===== config.mk =====
export PLATFORM = ihp-sg13g2
export DESIGN_NAME = reg_file_mp_flat
export DESIGN_NICKNAME = d
export VERILOG_FILES = /design/src/rtl/reg_file_mp_if.sv /design/src/rtl/reg_file_mp.sv /design/src/flat_wrapper.sv
export SDC_FILE = /design/constraint.sdc
export NUM_CORES = 2
export LEC_CHECK = 0
export BUFFER_PORTS_ARGS = -buffer_cell sg13g2_buf_2
export CORE_AREA = 18 18 450 453
export CTS_BUF_LIST = sg13g2_buf_8
export CTS_CLUSTER_SIZE = 5
export DETAILED_ROUTE_END_ITERATION = 10
export DIE_AREA = 0 0 468 471
export GPL_ROUTABILITY_DRIVEN = 1
export PLACE_DENSITY = 0.8
export RECOVER_POWER = 25
export SYNTH_ARGS = -nofsm -noshare
export SYNTH_HDL_FRONTEND = slang
export SYNTH_SLANG_ARGS = --single-unit

===== constraint.sdc =====
create_clock -name clk -period 1.2 [get_ports clk]
set_input_delay 0.06 -clock clk [delete_from_list [all_inputs] [get_ports clk]]
set_output_delay 0.06 -clock clk [all_outputs]
set_load 0.1 [all_outputs]

===== src/rtl/reg_file_mp_if.sv =====
// Bus bundle for reg_file_mp: write port, packed multi-port read, and clear control.
// The master side drives requests and addresses. The slave side (the register file)
// drives the status outputs and the read data.
interface reg_file_mp_if #(
  parameter int DATA_W = 32,
  parameter int ADDR_W = 5,
  parameter int NUM_RD = 2
);
  logic                     wr_en;
  logic [ADDR_W-1:0]        wr_addr;
  logic [DATA_W-1:0]        wr_data;
  logic                     wr_ready;
  logic                     wr_drop;
  logic [NUM_RD*ADDR_W-1:0] rd_addr;
  logic [NUM_RD*DATA_W-1:0] rd_data;
  logic                     clr_req;
  logic                     busy;
  logic                     clr_done;

  modport master (
    output wr_en, wr_addr, wr_data, rd_addr, clr_req,
    input  wr_ready, wr_drop, rd_data, busy, clr_done
  );

  modport slave (
    input  wr_en, wr_addr, wr_data, rd_addr, clr_req,
    output wr_ready, wr_drop, rd_data, busy, clr_done
  );
endinterface


===== src/rtl/reg_file_mp.sv =====
// reg_file_mp: register file with one write port, NUM_RD combinational read ports,
// and a sequencer that clears the whole file one entry per cycle.
// Entry 0 is hardwired to read zero.
// Optional macro REG_FILE_MP_BYPASS_EN: a read port that addresses the entry being
// written in the same cycle returns the incoming write data instead of the old value.
//
// state | meaning
// IDLE  | normal operation, writes accepted, clr_req starts a clear
// CLEAR | zeroing entry idx this cycle, writes rejected
// DONE  | single-cycle completion pulse, writes rejected
module reg_file_mp #(
  parameter int DATA_W = 32,
  parameter int ADDR_W = 5,
  parameter int NUM_RD = 2
) (
  input  logic          clk,
  input  logic          reset,
  reg_file_mp_if.slave  bus
);

  localparam int DEPTH = 1 << ADDR_W;

  typedef enum logic [1:0] {
    S_IDLE  = 2'd0,
    S_CLEAR = 2'd1,
    S_DONE  = 2'd2
  } state_t;

  state_t            state_q, state_d;
  logic [ADDR_W-1:0] idx_q, idx_d;
  logic              clr_we;
  logic              busy;
  logic              wr_accept;
  logic              wr_drop_q;
  logic [DATA_W-1:0] mem [DEPTH];

  assign busy          = (state_q != S_IDLE);
  assign bus.busy      = busy;
  assign bus.clr_done  = (state_q == S_DONE);
  assign bus.wr_ready  = ~busy;
  assign bus.wr_drop   = wr_drop_q;

  // Address 0 is not backed by storage writes, so it is silently discarded rather than dropped.
  assign wr_accept = bus.wr_en & ~busy & (bus.wr_addr != '0);

  // Sequencer state and clear-index registers.
  always_ff @(posedge clk or negedge reset) begin
    if (!reset) begin
      state_q <= S_IDLE;
      idx_q   <= '0;
    end else begin
      state_q <= state_d;
      idx_q   <= idx_d;
    end
  end

  // Next-state logic. The clear starts at 1 because entry 0 never holds data.
  always_comb begin
    state_d = state_q;
    idx_d   = idx_q;
    clr_we  = 1'b0;
    case (state_q)
      S_IDLE: begin
        if (bus.clr_req) begin
          state_d = S_CLEAR;
          idx_d   = ADDR_W'(1);
        end
      end
      S_CLEAR: begin
        clr_we = 1'b1;
        idx_d  = idx_q + ADDR_W'(1);
        if (idx_q == '1) begin
          state_d = S_DONE;
        end
      end
      S_DONE: begin
        state_d = S_IDLE;
      end
      default: begin
        state_d = S_IDLE;
      end
    endcase
  end

  // A rejected write is reported one cycle later as a single-cycle pulse.
  always_ff @(posedge clk or negedge reset) begin
    if (!reset) begin
      wr_drop_q <= 1'b0;
    end else begin
      wr_drop_q <= bus.wr_en & busy;
    end
  end

  // Storage. Host writes and sequencer clears never overlap, because writes need IDLE.
  always_ff @(posedge clk or negedge reset) begin
    if (!reset) begin
      for (int i = 0; i < DEPTH; i++) begin
        mem[i] <= '0;
      end
    end else if (clr_we) begin
      mem[idx_q] <= '0;
    end else if (wr_accept) begin
      mem[bus.wr_addr] <= bus.wr_data;
    end
  end

  // Independent combinational read ports.
  for (genvar k = 0; k < NUM_RD; k++) begin : g_rd
    logic [ADDR_W-1:0] ra;
    logic [DATA_W-1:0] stored;
    assign ra     = bus.rd_addr[k*ADDR_W +: ADDR_W];
    assign stored = (ra == '0) ? '0 : mem[ra];
`ifdef REG_FILE_MP_BYPASS_EN
    assign bus.rd_data[k*DATA_W +: DATA_W] =
      (wr_accept && (bus.wr_addr == ra)) ? bus.wr_data : stored;
`else
    assign bus.rd_data[k*DATA_W +: DATA_W] = stored;
`endif
  end

endmodule

===== src/flat_wrapper.sv =====
// flat-port wrapper written by rule: the top's interface ports become plain ports
module reg_file_mp_flat 
#(
  parameter int DATA_W = 32,
  parameter int ADDR_W = 5,
  parameter int NUM_RD = 2
)
  (clk, reset, bus_wr_en, bus_wr_addr, bus_wr_data, bus_rd_addr, bus_clr_req, bus_wr_ready, bus_wr_drop, bus_rd_data, bus_busy, bus_clr_done);
  reg_file_mp_if #(.DATA_W(DATA_W), .ADDR_W(ADDR_W), .NUM_RD(NUM_RD)) bus_i ();
  input  logic clk;
  input  logic reset;
  input wire logic [$bits(bus_i.wr_en)-1:0] bus_wr_en;
  input wire logic [$bits(bus_i.wr_addr)-1:0] bus_wr_addr;
  input wire logic [$bits(bus_i.wr_data)-1:0] bus_wr_data;
  input wire logic [$bits(bus_i.rd_addr)-1:0] bus_rd_addr;
  input wire logic [$bits(bus_i.clr_req)-1:0] bus_clr_req;
  output wire logic [$bits(bus_i.wr_ready)-1:0] bus_wr_ready;
  output wire logic [$bits(bus_i.wr_drop)-1:0] bus_wr_drop;
  output wire logic [$bits(bus_i.rd_data)-1:0] bus_rd_data;
  output wire logic [$bits(bus_i.busy)-1:0] bus_busy;
  output wire logic [$bits(bus_i.clr_done)-1:0] bus_clr_done;
  assign bus_i.wr_en = bus_wr_en;
  assign bus_i.wr_addr = bus_wr_addr;
  assign bus_i.wr_data = bus_wr_data;
  assign bus_i.rd_addr = bus_rd_addr;
  assign bus_i.clr_req = bus_clr_req;
  assign bus_wr_ready = bus_i.wr_ready;
  assign bus_wr_drop = bus_i.wr_drop;
  assign bus_rd_data = bus_i.rd_data;
  assign bus_busy = bus_i.busy;
  assign bus_clr_done = bus_i.clr_done;
  reg_file_mp #(.DATA_W(DATA_W), .ADDR_W(ADDR_W), .NUM_RD(NUM_RD)) u_core (.clk(clk), .reset(reset), .bus(bus_i));
endmodule

After elaboration in Yosys (flattened, before gate mapping):

Index checks and enable logic that the tools add are counted.

* multiplexer cells: 21
* reductions and logical operators: 11
* divide/modulo/power cells: 0
* $mul: 0
* $add $sub $neg: 1
* bitwise operators: 10
* order comparisons: 6
* eq/ne operators: 5
* shifts and indexed selects: 0

Operator list (count)
* 1024-bit 2-to-1 mux: 2
* 1024-bit AND: 1
* 1024-bit bitwise mux: 1
* 1024-bit inverter: 1
* 32-bit binary-select mux with 5-bit select: 2
* 32-bit demux with 5-bit select: 2
* 32-bit 2-to-1 mux: 8
* 6-bit greater-or-equal comparator (second input constant): 4
* 5-bit inverter with 6-bit output: 4
* 6-bit by 1-bit < comparator with 1-bit output (second input constant): 2
* 5-bit zero test: 2
* 5-bit one-hot mux with 2 select lines: 1
* 2-bit nonzero test: 3
* 5-bit by 1-bit adder with 5-bit output (second input constant): 1
* 5-bit == test (second input constant): 1
* 5-bit 2-to-1 mux: 1
* 5-bit nonzero test: 1
* 2-bit 2-to-1 mux: 2
* 2-bit one-hot mux with 2 select lines: 1
* 2-bit AND reduction: 2
* 1-bit AND: 3
* 2-bit by 1-bit == test with 1-bit output (second input constant): 1
* 2-bit == test (second input constant): 1
* 1-bit logical AND: 2
* other kinds (5): 5

* memories kept: 0
* register bits: 1032
* memory bits (writable): 0
* bits in latches: 0
* input port bits: 51
* ROM bits: 0

Logic depth before layout (Yosys ltp):

* word-level depth: 8
* depth in mapped cells: 12
* depth with buffers taken out: 6

Worst setup path after synthesis:

OpenSTA, ideal clock, no wires.

* path kind: input-to-output
* start: in bus_rd_addr[6]
* end: out bus_rd_data[56]
* stages on the path: 8
* buffers on the path: 3
* arrival time: 1.741 ns
* setup slack: -0.601 ns
* path through: buf_2 > buf_8 > buf_8 > mux4_1 > nor2_1 > nor4_1 > nor2_1 > a221oi_1

* word-level cells in the longest chain between the ends: 5

Ends and longest elaborated chain
* from (decl): RTL line flat_wrapper.sv:15 `input wire logic [$bits(bus_i.rd_addr)-1:0] bus_rd_addr;`
* 5-bit inverter with 6-bit output (implied by the code): RTL line reg_file_mp.sv:112 `assign stored = (ra == '0) ? '0 : mem[ra];`
* 32-bit binary-select mux with 5-bit select: RTL line reg_file_mp.sv:112
* 32-bit 2-to-1 mux (implied by the code) (2 in a row): RTL line reg_file_mp.sv:112
* 32-bit 2-to-1 mux (*): RTL line reg_file_mp.sv:112
* to (decl): RTL line flat_wrapper.sv:19 `output wire logic [$bits(bus_i.rd_data)-1:0] bus_rd_data;`

Mark *: on every way between the ends. The rest lies on a longest branch, timed or not. The select of a mux whose other input is x is not followed.

Final worst setup path:

* start: reg u_core.mem[383] (netlist name)
* end: out bus_rd_data[31]

* word-level cells in the longest chain between the ends: 4

Ends and longest elaborated chain
* from (decl): RTL line reg_file_mp.sv:35 `logic [DATA_W-1:0] mem [DEPTH];`
* from (signal, indexed assignment): RTL line reg_file_mp.sv:103 `mem[bus.wr_addr] <= bus.wr_data;`
* 32-bit binary-select mux with 5-bit select: RTL line reg_file_mp.sv:112
* 32-bit 2-to-1 mux (implied by the code) (2 in a row): RTL line reg_file_mp.sv:112
* 32-bit 2-to-1 mux: RTL line reg_file_mp.sv:112

No other way between the ends. The select of a mux whose other input is x is not followed.

==> results.tsv <==
metric	value	unit
crit_fanout	3	
critPathCaptureType	output port	
min_path_type	input port to register	
syn-instance-count	5457	
max_freq	0.4578	GHz
mostFrequentLayoutCells	o21ai_1 (954), buf_1 (863), buf_8 (731)	
fillers	5791	
synth_top_area_cell	dfrbpq_1	
yosys_warnings	1	
synth_area	107300	um2
drive_gt1_share	34.28	%
root_buffer	buf_8	
cts_tree	done	
grt-ovfl-total	0	
finalWeightedCongestion	0.5891	
die_w	468	um
yosys_register_bits	1032	
hpwl	261000	um
gr-max-usage-layer	Metal2	
fin_skew	0.01916	ns
core_area	186000	um2
io_buffers	118	
grt_setup_unrepaired	yes	
cts_buffers	256	
first_pass_iters	6	
cp.required	1.14	ns
irDropWorstVdd	18.92	mV
max_slew_margin	76.46	%
timing.setup.tns	-398.91	ns
yosysTopAreaCellShare	47.10	%
cts_sinks	1032	
tightest_slew	0.5902	ns
final_common_cell	o21ai_1	
synth_seq_area_share	47.10	%
min_period	2.184	ns
syn2layout_area_growth	30.93	%
fin_cells	7247	
vias_per_cell	9.377	
synth_fp_nets	5508	
syn_area_per_cell	19.67	um2
fin_crit_sh	182.0	%
grt_pass1_vias	58553	
worstSkewPairLatency	0.51	ns
detail-route-antenna-nets	0	
drv_slew	0	
initial_core_util	57.73	%
cts_buffer_depth	4	
use_metal2	52.21	%
grt_pass1_wl	569600	um
crit_path_start_kind	register	
wire_per_inst	63.51	um
outcome	complete, but fails checks	
hold_violations	0	
final_nets	7278	
dr_total_vias	67953	
antenna_found_initial	0	
grt_usage	23.40	%
critPathArrivalTime	2.12	ns
failed_checks	fanout limit, setup timing	
setup_viol	1702	
power_density	682.9	nW/um2
yosys-top-cells-area	dfrbpq_1 (47%), mux4_1 (13%), o21ai_1 (8.1%), nand2_1 (5.0%), mux2_1 (4.4%)	
fin_util	75.59	%
drt-initial-drc-count	12552	
use_metal4	12.06	%
rows	114	
grt_max_degree	17	
taps	0	
ys_types	35	
cap_violations	0	
worst_slack	-0.9841	ns
clkTransAtPathRegs	0.03	ns
dieArea	220400	um2
die_y	471	um
drv_fanout	2	
path_class	register to output port	
p_leak	4536	nW
h-tree-depth	5	
placed_cells	6624	
routed_wl	460300	um
dp_slack	-0.6609	ns
multi_input_area	46220	um2
grtUsagemetal3	32.07	%
layout.area.seq	51220	um2
holdWs	0.1600	ns
drc_errors	0	
io_pins	119	
## area by class of cell
cell class                 count  share of cell area (%)
timing repair buffer        2185                   24.96
clock buffer                 272                   4.565
multi-input combinational   3467                   32.88
antenna                        1                0.003873
inverter                     285                   1.126
clock inverter                 5                 0.01936
sequential                  1032                   36.45
## flip-flops by register name, indices dropped and copies added (netlist names)
| register | flops |
|---|---|
| u_core.state_q | 2 |
| u_core.mem | 1024 |
| u_core.bus.wr_drop | 1 |
| u_core.idx_q | 5 |
## power breakdown
group / switching (mW) / internal (mW)
registers: 0.679 / 47.9
clock network: 12.2 / 16.6
logic: 10.1 / 8.51
total: 22.9 / 73.0
## through the flow
| step | instance area, um2 | total power, mW |
|---|---|---|
| after floorplan | 110200 | 56.71 |
| after global placement | 125300 | 63.39 |
| after detailed placement | 125300 | 63.73 |
| after CTS | 136400 | 91.38 |
| after global routing | 140500 | 96.42 |
| final | 140600 | 95.99 |
## cells in the mapped netlist (all sizes together)
| library cell | instances |
|---|---|
| a21o | 11 |
| a21oi | 83 |
| a221oi | 130 |
| a22oi | 344 |
| and2 | 65 |
| and3 | 8 |
| and4 | 9 |
| buf | 673 |
| dfrbpq | 1032 |
| inv | 285 |
| mux2 | 262 |
| mux4 | 359 |
| nand2 | 854 |
| nand2b | 155 |
| nand3 | 12 |
| nand3b | 4 |
| nand4 | 2 |
| nor2 | 115 |
| nor2b | 43 |
| nor3 | 26 |
| nor4 | 19 |
| o21ai | 954 |
| or2 | 12 |
## worst max-delay path, cell delays in order, from the launching register on
cell	delay, ns
dfrbpq_2	0.21
mux4_1	0.24
or2_1	0.11
o21ai_1	0.06
or2_1	0.18
a221oi_1	0.48
buf_4	0.25
buf_16	0.09
## cells by family (layout without fill, tap and decap cells)
| logic type | after synthesis | count (layout) | synth area share (%) |
|---|---|---|---|
| AO/OA/AOI/OAI | 1522 | 1522 | 14.14 |
| buffers and inverters | 958 | 2747 | 11.45 |
| flip-flops | 1032 | 1032 | 47.10 |
| multiplexers | 621 | 621 | 17.17 |
| other | 0 | 1 | 0 |
| AND/OR/NAND/NOR | 1324 | 1324 | 10.14 |
## path summary, 6_finish.rpt
check | cells past startpoint | end | slack, ns | start
hold reg to reg | 1 | u_core.mem[1012] | 0.29 | u_core.mem[1012]
setup reg to reg | 12 | u_core.mem[71] | -0.40 | u_core.state_q[1]
setup / recovery | 7 | bus_rd_data[31] | -0.98 | u_core.mem[383]
hold / removal | 7 | u_core.mem[676] | 0.16 | bus_wr_addr[0]
min in group asynchronous | 3 | u_core.mem[585] | 0.47 | reset
max in group asynchronous | 7 | u_core.mem[951] | -0.50 | reset
## layer usage
metal / vias to the layer above / wire length (um)
Metal5: - / 11250
Metal1: 24273 / -
Metal3: 11042 / 162700
Metal4: 1447 / 126900
Metal2: 31191 / 159500
## what timing repair did
action	4_1_cts	5_1_grt
pin swaps	179	201
hold endpoints to repair	727	0
setup endpoints to repair	1085	1091
hold buffers	37	0
gates resized for setup	580	461
cloned	0	0
setup buffers	180	156
No activity file was read; power rests on OpenSTA's default activity.
